<file path="config.mk">
export PLATFORM = asap7
export DESIGN_NAME = signed_rca6_adder
export DESIGN_NICKNAME = d
export VERILOG_FILES = /design/src/rtl/s_rca6_pkg.sv /design/src/rtl/fa_cell.sv /design/src/rtl/signed_rca6_adder.sv
export SDC_FILE = /design/constraint.sdc
export NUM_CORES = 1
export LEC_CHECK = 0
export BUFFER_PORTS_ARGS = -buffer_cell BUFx4_ASAP7_75t_R
export CELL_PAD_IN_SITES_DETAIL_PLACEMENT = 0
export CELL_PAD_IN_SITES_GLOBAL_PLACEMENT = 2
export CORE_UTILIZATION = 26
export CORNER = BC
export DETAILED_ROUTE_END_ITERATION = 10
export MAX_ROUTING_LAYER = M5
export PLACE_DENSITY = 0.84
export RECOVER_POWER = 25
export REMOVE_ABC_BUFFERS = 1
export SLEW_MARGIN = 10
export SYNTH_ARGS = -nofsm -noshare
export SYNTH_HDL_FRONTEND = slang
export SYNTH_SLANG_ARGS = --single-unit
</file>
<file path="constraint.sdc">
# times in ps, capacitances in fF
create_clock -name clk -period 340 [get_ports clk]
set_clock_uncertainty 20 [all_clocks]
set_input_delay 68 -clock clk [delete_from_list [all_inputs] [get_ports clk]]
set_output_delay 68 -clock clk [all_outputs]
set_load 5 [all_outputs]
</file>
<file path="src/rtl/s_rca6_pkg.sv">
// rtl/s_rca6_pkg.sv - shared widths and operand/sum types for the 6-bit signed ripple-carry adder
package s_rca6_pkg;
  localparam int RCA_W = 6;
  localparam int SUM_W = RCA_W + 1;

  typedef logic signed [RCA_W-1:0] operand_t;
  typedef logic signed [SUM_W-1:0] sum_t;
endpackage

</file>
<file path="src/rtl/fa_cell.sv">
// rtl/fa_cell.sv - one-bit full adder cell used as the ripple-chain element
module fa_cell (
  input  logic a,
  input  logic b,
  input  logic cin,
  output logic s,
  output logic cout
);
  logic p;

  assign p    = a ^ b;
  assign s    = p ^ cin;
  assign cout = (a & b) | (cin & p);
endmodule

</file>
<file path="src/rtl/signed_rca6_adder.sv">
// rtl/signed_rca6_adder.sv - registered 6-bit signed ripple-carry adder, full 7-bit sum
// Optional registered overflow flag output ovf under macro S_RCA6_OVF_EN.
module signed_rca6_adder
  import s_rca6_pkg::*;
(
  input  logic     clk,
  input  logic     rst,
  input  logic     in_valid,
  input  operand_t a,
  input  operand_t b,
`ifdef S_RCA6_OVF_EN
  output logic     ovf,
`endif
  output sum_t     out,
  output logic     out_valid
);
  logic [RCA_W:0]   c;
  logic [RCA_W-1:0] s;
  sum_t             sum_c;
  sum_t             out_d, out_q;
  logic             vld_d, vld_q;

  // Bit 0 behaves as a half adder because its carry-in is tied low.
  assign c[0] = 1'b0;

  for (genvar i = 0; i < RCA_W; i++) begin : g_chain
    fa_cell u_fa (
      .a    (a[i]),
      .b    (b[i]),
      .cin  (c[i]),
      .s    (s[i]),
      .cout (c[i+1])
    );
  end

  // Sign bit of the widened sum: sign-extend both operands, add the carry out.
  assign sum_c = {a[RCA_W-1] ^ b[RCA_W-1] ^ c[RCA_W], s};

  always_comb begin
    out_d = out_q;
    vld_d = 1'b0;
    if (in_valid) begin
      out_d = sum_c;
      vld_d = 1'b1;
    end
  end

  always_ff @(posedge clk) begin
    if (rst) begin
      out_q <= '0;
      vld_q <= 1'b0;
    end else begin
      out_q <= out_d;
      vld_q <= vld_d;
    end
  end

  assign out       = out_q;
  assign out_valid = vld_q;

`ifdef S_RCA6_OVF_EN
  logic ovf_d, ovf_q;

  always_comb begin
    ovf_d = ovf_q;
    if (in_valid) ovf_d = c[RCA_W-1] ^ c[RCA_W];
  end

  always_ff @(posedge clk) begin
    if (rst) ovf_q <= 1'b0;
    else     ovf_q <= ovf_d;
  end

  assign ovf = ovf_q;
`endif
endmodule

</file>
======== Yosys cells after proc, flatten, opt, wreduce, memory -nomap -nowiden ========
Cells that the tools add are included.
word-level totals
  register bits ........................... 8
  bits of input ports ..................... 15
  output and inout port bits .............. 8
  logic and storage cells ................. 31
cells by class
  multiplexer cells ....................... 1
  bitwise logic cells ..................... 28
operators by type and width
  cell               number
  bitwise XOR 1 bit  12
  AND 1 bit          11
  bitwise OR 1 bit   5
  two-way mux 1 bit  1

======== Depth between registers and ports, before layout ========
Gate-level depths: netlist (run 1).
  depth in word-level cells ............... 12
  depth in mapped cells ................... 10
  depth with buffers taken out ............ 10

======== Modules after synthesis ========
From an unflattened synthesis (run 1), not the netlist that was laid out.
unflattened totals
  cells, all modules ...................... 65
  area, all modules ....................... 7.698 um^2
by module, submodules not included
  module             instances  cells each  area an instance (um^2)  sequential area each (um^2)
  signed_rca6_adder  1          47          5.599                    2.333
  fa_cell            6          3           0.350                    0.000

======== Worst setup path before layout (run 1) ========
OpenSTA, ideal clock, no wires.
  path type ............................... input port to flip-flop
  start point ............................. input a[0]
  end point ............................... register out_q[5] (netlist: out[5])
  library setup time ...................... 15.2 ps
  arrival ................................. 246.8 ps
  data required time ...................... 304.8 ps
  slack ................................... 58.0 ps
  stages on the path ...................... 10
  path buffers ............................ 0
  cell sequence ........................... AND2x2 -> FAx1 -> INVx1 -> FAx1 -> INVx1 -> FAx1 -> FAx1 -> FAx1 -> NAND2x1 -> OA211x2
on the way
  cells in the longest elaborated chain, start to end .. 10
ends and longest elaborated chain
  item                    line                     source
  start: declaration      signed_rca6_adder.sv:9   input operand_t a,
  AND 1 bit (2 in a row)  fa_cell.sv:13            assign cout = (a & b) | (cin & p);
  bitwise OR 1 bit        fa_cell.sv:13
  AND 1 bit               fa_cell.sv:13
  bitwise OR 1 bit        fa_cell.sv:13
  AND 1 bit               fa_cell.sv:13
  bitwise OR 1 bit        fa_cell.sv:13
  AND 1 bit               fa_cell.sv:13
  bitwise OR 1 bit        fa_cell.sv:13
  bitwise XOR 1 bit       fa_cell.sv:12            assign s = p ^ cin;
  end signal: assignment  signed_rca6_adder.sv:53  out_q <= out_d;
  end: declaration        signed_rca6_adder.sv:20  sum_t out_d, out_q;
Every way passes these cells.
A chain may end at the register's enable or synchronous reset.

======== Worst setup path after layout (run 1) ========
Same ends and word-level chain as after synthesis.

==> impl_metrics.json, run 1 <==
{
  "clk_latency_ps": 27,
  "cts_buffer_depth": 2,
  "drv_cap": 0,
  "firstDrtPassIters": 2,
  "grt_max_degree": 12,
  "seq_area_frac_synth_pct": 39.1,
  "grt.total_usage_pct": 4.56,
  "postCtsSetupBuffers": 0,
  "yosysWarnings": 1,
  "setup-violations-final": 0,
  "grt_pass1_vias": 490,
  "cp.required_ps": 340,
  "cts_tree": "done",
  "portBuffers": 22,
  "crit_path_frequent_cell": "FAx1",
  "grt_setup_unrepaired": "no",
  "endpoint_kind": "register",
  "core_area_um2": 21.8,
  "synth_area_per_cell_um2": 0.127,
  "synth_xor_area_share_pct": 2.69,
  "criticalPathCategory": "input pin to register",
  "clock_tree.root_cell": "BUFx2",
  "timing.final.max_slew_violations": 0,
  "ant_nets": 0,
  "synth_cell_types": 9,
  "hold_violations": 0,
  "route.detailed.drc": 0,
  "finalCritPeriodShare_pct": 80.8,
  "synth_compound_area_share_pct": 15.2,
  "nNetsFinal": 93,
  "drt_wl_total_um": 105,
  "min_period_ps": 275,
  "vias_per_cell": 4.09,
  "worstPathCellList": "BUFx4, AND2x2, FAx1, INVx1, FAx1, INVx1, FAx1, FAx1, FAx1, NAND2x1, OA211x2",
  "clock_sinks": 8,
  "ys_seq_elements": 8,
  "synth_top_area_share_pct": 39.1,
  "grt_pass1_wl_um": 185,
  "place.gp.congestion": 0.472,
  "die_w_um": 6.79,
  "cts.clk_slew.worst_paths_ps": 12,
  "hp-start": "out[2]$_SDFFE_PP0P_",
  "final_layout_size_suffix_gt1_share_pct": 50.7,
  "cts_hold_buffers": 0,
  "layout_commonest_cell": "BUFx4",
  "die_h_um": 6.79,
  "p_leak_uw": 0.00540,
  "cts_made_buffers": 3,
  "crit_slowest_cell": "FAx1",
  "cp-start-kind": "input pin",
  "synth_comb_area_leader": "adder cells",
  "htreeDepth": 1,
  "setup_tns_ps": 0,
  "hpwl_um": 95.9,
  "final_util_pct": 42.5,
  "layout_common_cells": "22 x BUFx4, 16 x INVx1, 8 x DFFHQNx1",
  "dpl.cell_count": 102,
  "start_util_pct": 27.3,
  "gr-total-overflow": 0,
  "io_pins": 23,
  "synth_simple_gate_area_share_pct": 11.7,
  "yosysTopAreaCell": "DFFHQNx1",
  "rr_startpoint": "out[0]$_SDFFE_PP0P_",
  "worst_ep_arrival_time_ps": 275,
  "power_density_nw_per_um2": 10600,
  "syn-cell-area_um2": 5.96,
  "cp_slowest_stage_delay_ps": 41,
  "synth_fa_ha_area_share_pct": 17.1,
  "synth_cells": 47,
  "hold_class": "register to register",
  "vdd_drop_max_uv": 3490,
  "wl_per_cell_um": 1.00,
  "fin_cells": 105,
  "diodes": 0,
  "outcome": "finished, final reports clean",
  "synthToLayoutAreaGrowth_pct": 55.5,
  "rows": 17,
  "synth_area_leaders": "DFFHQNx1 39%, FAx1 17%, INVx1 12%",
  "finalPower_uw": 98.3,
  "cts_resized": 0,
  "fmax_mhz": 3640,
  "critical_path.max_fanout": 2,
  "worst_pin_slew_ps": 37.3,
  "relSlewSlack_pct": 88.3,
  "vias": 429,
  "first_iter_violations": 6,
  "critPathLaunch": "a[0]",
  "die_area_um2": 46.1
}
## cells in the mapped netlist
library cell,instances
OA211x2,6
DFFHQNx1,8
BUFx6f,1
INVx1,16
XOR2x2,1
OA21x2,2
FAx1,5
NAND2x1,6
AND2x2,2
## layout make-up
cell class / instances / area [um2]
clock buffers: 3 / 0.219
fillers: 124 / 12.5
inverters: 16 / 0.700
multi-input cells: 22 / 2.78
flip-flops and latches: 8 / 2.33
well taps: 34 / 0.991
repair buffers: 22 / 2.25
## cells by family after synthesis
logic type / Yosys count
flip-flops: 8
AO/OA/AOI/OAI: 8
AND/OR/NAND/NOR: 8
XOR/XNOR: 1
adder cells (fa/ha/maj): 5
buffers and inverters: 17
## path summary, 6_finish.rpt
kind                               to  slack [ps]  depth (start not counted)
hold / removal    out[2]$_SDFFE_PP0P_          32                          2
setup reg to reg  out[0]$_SDFFE_PP0P_         239                          3
setup / recovery  out[5]$_SDFFE_PP0P_          65                         11
hold reg to reg   out[2]$_SDFFE_PP0P_          32                          2
## where the power goes
| part | internal [uW] | switching [uW] | total (uW) |
|---|---|---|---|
| logic | 18.0 | 16.1 | 34.1 |
| registers | 39.3 | 1.21 | 40.5 |
| clock network | 11.8 | 11.9 | 23.7 |
| total | 69.1 | 29.2 | 98.3 |
## layer usage
metal / GRT usage (%) / wire length (um)
M3: 6.40 / 50
M4: 2.41 / 9
M7: - / 0
M5: 3.25 / 14
M2: 5.46 / 31
M6: - / 0
## stage by stage
stage	hold WS, ps	cell area (um2)	worst slack (ps)
floorplan	35.5	5.82	58.0
global placement	31.0	9.05	29.1
detailed placement	30.8	9.05	26.5
CTS	31.6	9.27	62.3
global route	32.8	9.27	55.4
finish	31.7	9.27	65.2
## worst max-delay path: cells and delay by family
kind / cells / cell delay, ps
buffers and inverters: 3 / 40
AOI/OAI and AO/OA: 1 / 20
and+or+nand+nor: 2 / 27
adders and majority gates: 5 / 118
## state kept, by name (all words and copies together), names as in the netlist
name / flops
out: 7
out_valid: 1
Power figures use the tool's default switching activity.
==> inputs of run 2 (changes only) <==
==> constraint.sdc (replaced) <==
# times in ps, capacitances in fF
create_clock -name clk -period 262 [get_ports clk]
set_clock_uncertainty 20 [all_clocks]
set_input_delay 52.4 -clock clk [delete_from_list [all_inputs] [get_ports clk]]
set_output_delay 52.4 -clock clk [all_outputs]
set_load 5 [all_outputs]
==> run 2 against run 1 <==
Clock power rose by 27%; cell count rose by 1.9%; combinational power increased by 33%; register-to-register slack lost 78 ps; critical path depth did not move; count of clock-buffer cells in the layout unchanged; via count grew 0.93%; sequential share of layout area is 0.62 points lower; core utilization grew 1.1 points; largest power group unchanged; die area is the same; sequential power rose by 30%; non-clock buffer count increased by 2.
==> impl_metrics.json, run 2 (synthesis results as in run 1) <==
{
  "multi_input_area_um2": 2.84,
  "hold_violations": 0,
  "finalPower_uw": 128,
  "criticalPathCategory": "input pin to register",
  "outcome": "finished, final reports clean",
  "start_util_pct": 27.3,
  "place.gp.congestion": 0.473,
  "dpl.cell_count": 104,
  "grt_pass1_wl_um": 180,
  "final_layout_size_suffix_gt1_share_pct": 52.1,
  "vdd_drop_max_uv": 3300,
  "diodes": 0,
  "grt_max_degree": 12,
  "relSlewSlack_pct": 88.5,
  "clock_tree.root_cell": "BUFx2",
  "first_iter_violations": 4,
  "grt_setup_unrepaired": "no",
  "drt_wl_total_um": 106,
  "layout_commonest_cell": "BUFx4",
  "fillers": 122,
  "route.detailed.drc": 0,
  "cts.clk_slew.worst_paths_ps": 11,
  "layout_common_cells": "22 x BUFx4, 16 x INVx1, 8 x DFFHQNx1",
  "vias_per_cell": 4.05,
  "htreeDepth": 1,
  "die_area_um2": 46.1,
  "firstDrtPassIters": 2,
  "postCtsSetupBuffers": 0,
  "timing.final.max_slew_violations": 0,
  "grt_pass1_vias": 471,
  "finalCritPeriodShare_pct": 97.1,
  "synthToLayoutAreaGrowth_pct": 59.4,
  "cp.required_ps": 262,
  "critical_path.max_fanout": 2,
  "cp-start-kind": "input pin",
  "vias": 433,
  "drv_cap": 0,
  "post-place-ws_ps": -31.3,
  "die_h_um": 6.79,
  "final_util_pct": 43.6,
  "min_period_ps": 254,
  "cts_hold_buffers": 0,
  "setup-violations-final": 0,
  "fin_cells": 107,
  "cts_resized": 0,
  "p_leak_uw": 0.00562,
  "wl_per_cell_um": 0.991,
  "portBuffers": 22,
  "hpwl_um": 95,
  "cts_made_buffers": 3,
  "rows": 17,
  "clock_sinks": 8,
  "ant_nets": 0,
  "worst_pin_slew_ps": 36.8,
  "die_w_um": 6.79,
  "largest_reg_flops": 7,
  "fmax_mhz": 3930,
  "cts_buffer_depth": 2,
  "endpoint_kind": "register",
  "power_density_nw_per_um2": 13500,
  "worst_ep_arrival_time_ps": 254,
  "core_area_um2": 21.8,
  "clk_latency_ps": 27,
  "hold_class": "register to register",
  "cts_tree": "done",
  "grt.total_usage_pct": 4.43,
  "fin_ws_ps": 7.53,
  "io_pins": 23,
  "gr-total-overflow": 0,
  "nNetsFinal": 95,
  "seqCellArea_um2": 2.33,
  "setup_tns_ps": 0
}
run 2: cell count changes in the layout (fill, tap and decap cells not counted):
cell,previous run,this run
BUFx3,0,2
AND2x2,2,1
AND2x4,0,1
run 2: final cells by class:
| type | instances | area share, % |
|---|---|---|
| Clock buffer | 3 | 2.30 |
| Inverter | 16 | 7.36 |
| Multi-Input combinational cell | 22 | 29.9 |
| Sequential cell | 8 | 24.5 |
| Timing Repair Buffer | 24 | 25.5 |
| Tap cell | 34 | 10.4 |
run 2: where the power goes:
group | leakage [uW] | internal, uW | switching (uW)
combinational | 0.00421 | 24.3 | 21.2
clock | 0.000130 | 15.3 | 14.9
sequential | 0.00128 | 51.0 | 1.50
run 2: per-layer routing:
metal  wire length [um]  vias to the layer above  GRT usage, %
M7                    0                        -             -
M6                    0                        0             -
M1                    -                      180             -
M3                   42                       31          5.60
M5                   18                        0          3.74
M4                   10                       19          2.31
M2                   35                      203          5.55
run 2: worst max-delay path, stage by stage:
cell     delay, ps
BUFx4           17
AND2x4          15
FAx1            14
INVx1           12
FAx1            17
INVx1           12
FAx1            22
FAx1            24
FAx1            39
NAND2x1         11
OA211x2         20
run 2: per-stage QoR:
| stage | hold WS [ps] | cell area (um2) |
|---|---|---|
| floorplan | 35.4 | 5.82 |
| global placement | 31.1 | 9.23 |
| detailed placement | 31.2 | 9.23 |
| CTS | 31.9 | 9.45 |
| global route | 33.1 | 9.51 |
| finish | 31.8 | 9.51 |
run 2: worst paths after layout:
kind                       start             endpoint  slack (ps)  cells after the start
min          out[2]$_SDFFE_PP0P_  out[2]$_SDFFE_PP0P_          32                      2
max reg2reg  out[0]$_SDFFE_PP0P_  out[0]$_SDFFE_PP0P_         161                      3
min reg2reg  out[2]$_SDFFE_PP0P_  out[2]$_SDFFE_PP0P_          32                      2
max                         a[0]  out[5]$_SDFFE_PP0P_           8                     11
==> inputs of run 3 (changes only) <==
--- a/config.mk
+++ b/config.mk
@@ -12,8 +12,8 @@
 export CORNER = BC
 export DETAILED_ROUTE_END_ITERATION = 10
 export MAX_ROUTING_LAYER = M5
-export PLACE_DENSITY = 0.84
-export RECOVER_POWER = 25
+export PLACE_DENSITY = 0.85
+export RECOVER_POWER = 100
 export REMOVE_ABC_BUFFERS = 1
 export SLEW_MARGIN = 10
 export SYNTH_ARGS = -nofsm -noshare
==> run 3 against run 2 <==
Power is 0.77% higher; via count is 3.7% higher; die area stayed put; count of clock-buffer cells in the layout stayed put; global-route usage is 0.33 points higher; worst hold slack worse by 0.10 ps; sequential power hardly changed; register-to-register slack hardly changed; design area is 0.92% higher; largest cell class unchanged; first-iteration DRC count grew to 3.0 times the previous value; critical path type unchanged; cell count stayed put; non-clock buffer count stayed put.
==> impl_metrics.json, run 3 (synthesis results as in run 1) <==
{
  "clock_tree.root_cell": "BUFx2",
  "dpl_cell_area_um2": 9.23,
  "diodes": 0,
  "layout_commonest_cell": "BUFx4",
  "first_iter_violations": 12,
  "relSlewSlack_pct": 87.2,
  "io_pins": 23,
  "min_period_ps": 257,
  "rr_startpoint": "out[0]$_SDFFE_PP0P_",
  "switching_share_pct": 29.4,
  "worst_r2r_endpoint": "out[0]$_SDFFE_PP0P_",
  "timing.final.max_slew_violations": 0,
  "largest_reg_flops": 7,
  "critical_path.max_fanout": 2,
  "cts_hold_buffers": 0,
  "p_seq_share_pct": 40.7,
  "r2r_cells": 3,
  "wl_per_cell_um": 1.04,
  "place.gp.congestion": 0.471,
  "design_area_um2": 9.59,
  "grt_pass1_wl_um": 198,
  "cts_made_buffers": 3,
  "grt.total_usage_pct": 4.75,
  "worst_pin_slew_ps": 41.0,
  "vias_per_cell": 4.20,
  "outcome": "finished, final reports clean",
  "start_util_pct": 27.3,
  "grt_pass1_vias": 520,
  "cp-start-kind": "input pin",
  "critPathLaunch": "b[0]",
  "criticalPathCategory": "input pin to register",
  "firstDrtPassIters": 2,
  "htreeDepth": 1,
  "drv_cap": 0,
  "postCtsSetupBuffers": 0,
  "hold_violations": 0,
  "hpwl_um": 98.5,
  "layout_common_cells": "20 x BUFx4, 16 x INVx1, 8 x DFFHQNx1",
  "clkPwrFrac_pct": 23.4,
  "setup-violations-final": 0,
  "hp-start": "out[5]$_SDFFE_PP0P_",
  "final_layout_size_suffix_gt1_share_pct": 52.1,
  "ant_nets": 0,
  "cts.clk_slew.worst_paths_ps": 11,
  "nNetsFinal": 95,
  "grt_max_degree": 12,
  "hold_class": "register to register",
  "grt_setup_unrepaired": "yes",
  "min_path_cells": 2,
  "worst_ep_arrival_time_ps": 257,
  "finalCritPeriodShare_pct": 98.2,
  "gr-total-overflow": 0,
  "endpoint_kind": "register",
  "fmax_mhz": 3890,
  "die_area_um2": 46.1,
  "power_density_nw_per_um2": 13500,
  "route.detailed.drc": 0,
  "clk_latency_ps": 27,
  "drt_wl_total_um": 111,
  "vdd_drop_max_uv": 3200,
  "whs_endpoint": "out[5]$_SDFFE_PP0P_",
  "p_leak_uw": 0.00573,
  "cts_tree": "done",
  "portBuffers": 22,
  "cts_buffer_depth": 2,
  "cp.required_ps": 261,
  "intPower_uw": 91.2,
  "clock_sinks": 8,
  "hold_ws_ps": 31.7,
  "netSwitchingPower_uw": 38.0,
  "die_w_um": 6.79,
  "die_h_um": 6.79,
  "vias": 449,
  "core_area_um2": 21.8,
  "synthToLayoutAreaGrowth_pct": 60.9,
  "rows": 17,
  "regToRegSetupSlack_ps": 161,
  "pwr-share-comb_pct": 35.9
}
run 3: stage by stage:
| stage | power [uW] | TNS, ps | setup slack (ps) | util (%) | std cells |
|---|---|---|---|---|---|
| after global routing | 134 | -5.24 | -5.24 | 44.0 | 107 |
| after detailed placement | 99.4 | -39.7 | -34.2 | 42.3 | 104 |
| after floorplan | 80.2 | -4.41 | -4.41 | - | 46 |
| after CTS | 129 | 0 | 1.12 | 43.3 | 107 |
| final | 129 | 0 | 4.79 | 44.0 | 107 |
| after global placement | 99.2 | -37.9 | -32.6 | 42.3 | 104 |
run 3: how the worst max path moves through the flow:
stage,end,slack [ps],cells after the start
5_1_grt,out[5]$_SDFFE_PP0P_,-5,11
4_1_cts,out[5]$_SDFFE_PP0P_,1,11
6_report,out[5]$_SDFFE_PP0P_,5,11
3_3_place_gp,out[5]$_SDFFE_PP0P_,-33,11
3_5_place_dp,out[5]$_SDFFE_PP0P_,-34,11
2_1_floorplan,out[5]$_SDFFE_PP0P_,-4,10
run 3: timing repair:
action                                  4_1_cts  5_1_grt
gates resized for setup                       0        5
endpoints found under the hold margin         0        0
endpoints found under the setup margin        0        1
run 3: worst max-delay path: stages:
cell,delay (ps)
BUFx6f,9
AND2x4,14
FAx1,14
INVx1,13
FAx1,17
INVx1,13
FAx1,25
FAx1,24
FAx1,39
NAND2x1,14
OA211x2,20
run 3: area by class of cell:
| type | instances | area (um2) |
|---|---|---|
| fillers | 125 | 12.2 |
| multi-input cells | 22 | 2.84 |
| repair buffers | 24 | 2.51 |
| flip-flops and latches | 8 | 2.33 |
| well taps | 34 | 0.991 |
| inverters | 16 | 0.700 |
| clock buffers | 3 | 0.219 |
run 3: routing by layer:
layer,share of wire [%],global-route usage (%),vias up,routed length [um]
M7,0,-,-,0
M6,0,-,0,0
M5,16,3.74,0,18
M4,8.1,2.31,18,9
M3,42,6.25,28,47
M2,32,6.06,223,35
M1,-,-,180,-
run 3: power by group through the flow:
stage / clock network [uW] / registers, uW / logic (uW)
after CTS: 31.1 / 52.6 / 45.7
after global placement: 0 / 53.7 / 45.5
final: 30.2 / 52.5 / 46.4
after detailed placement: 0 / 53.8 / 45.6
after floorplan: 0 / 53.6 / 26.5
after global routing: 32.6 / 52.7 / 48.5
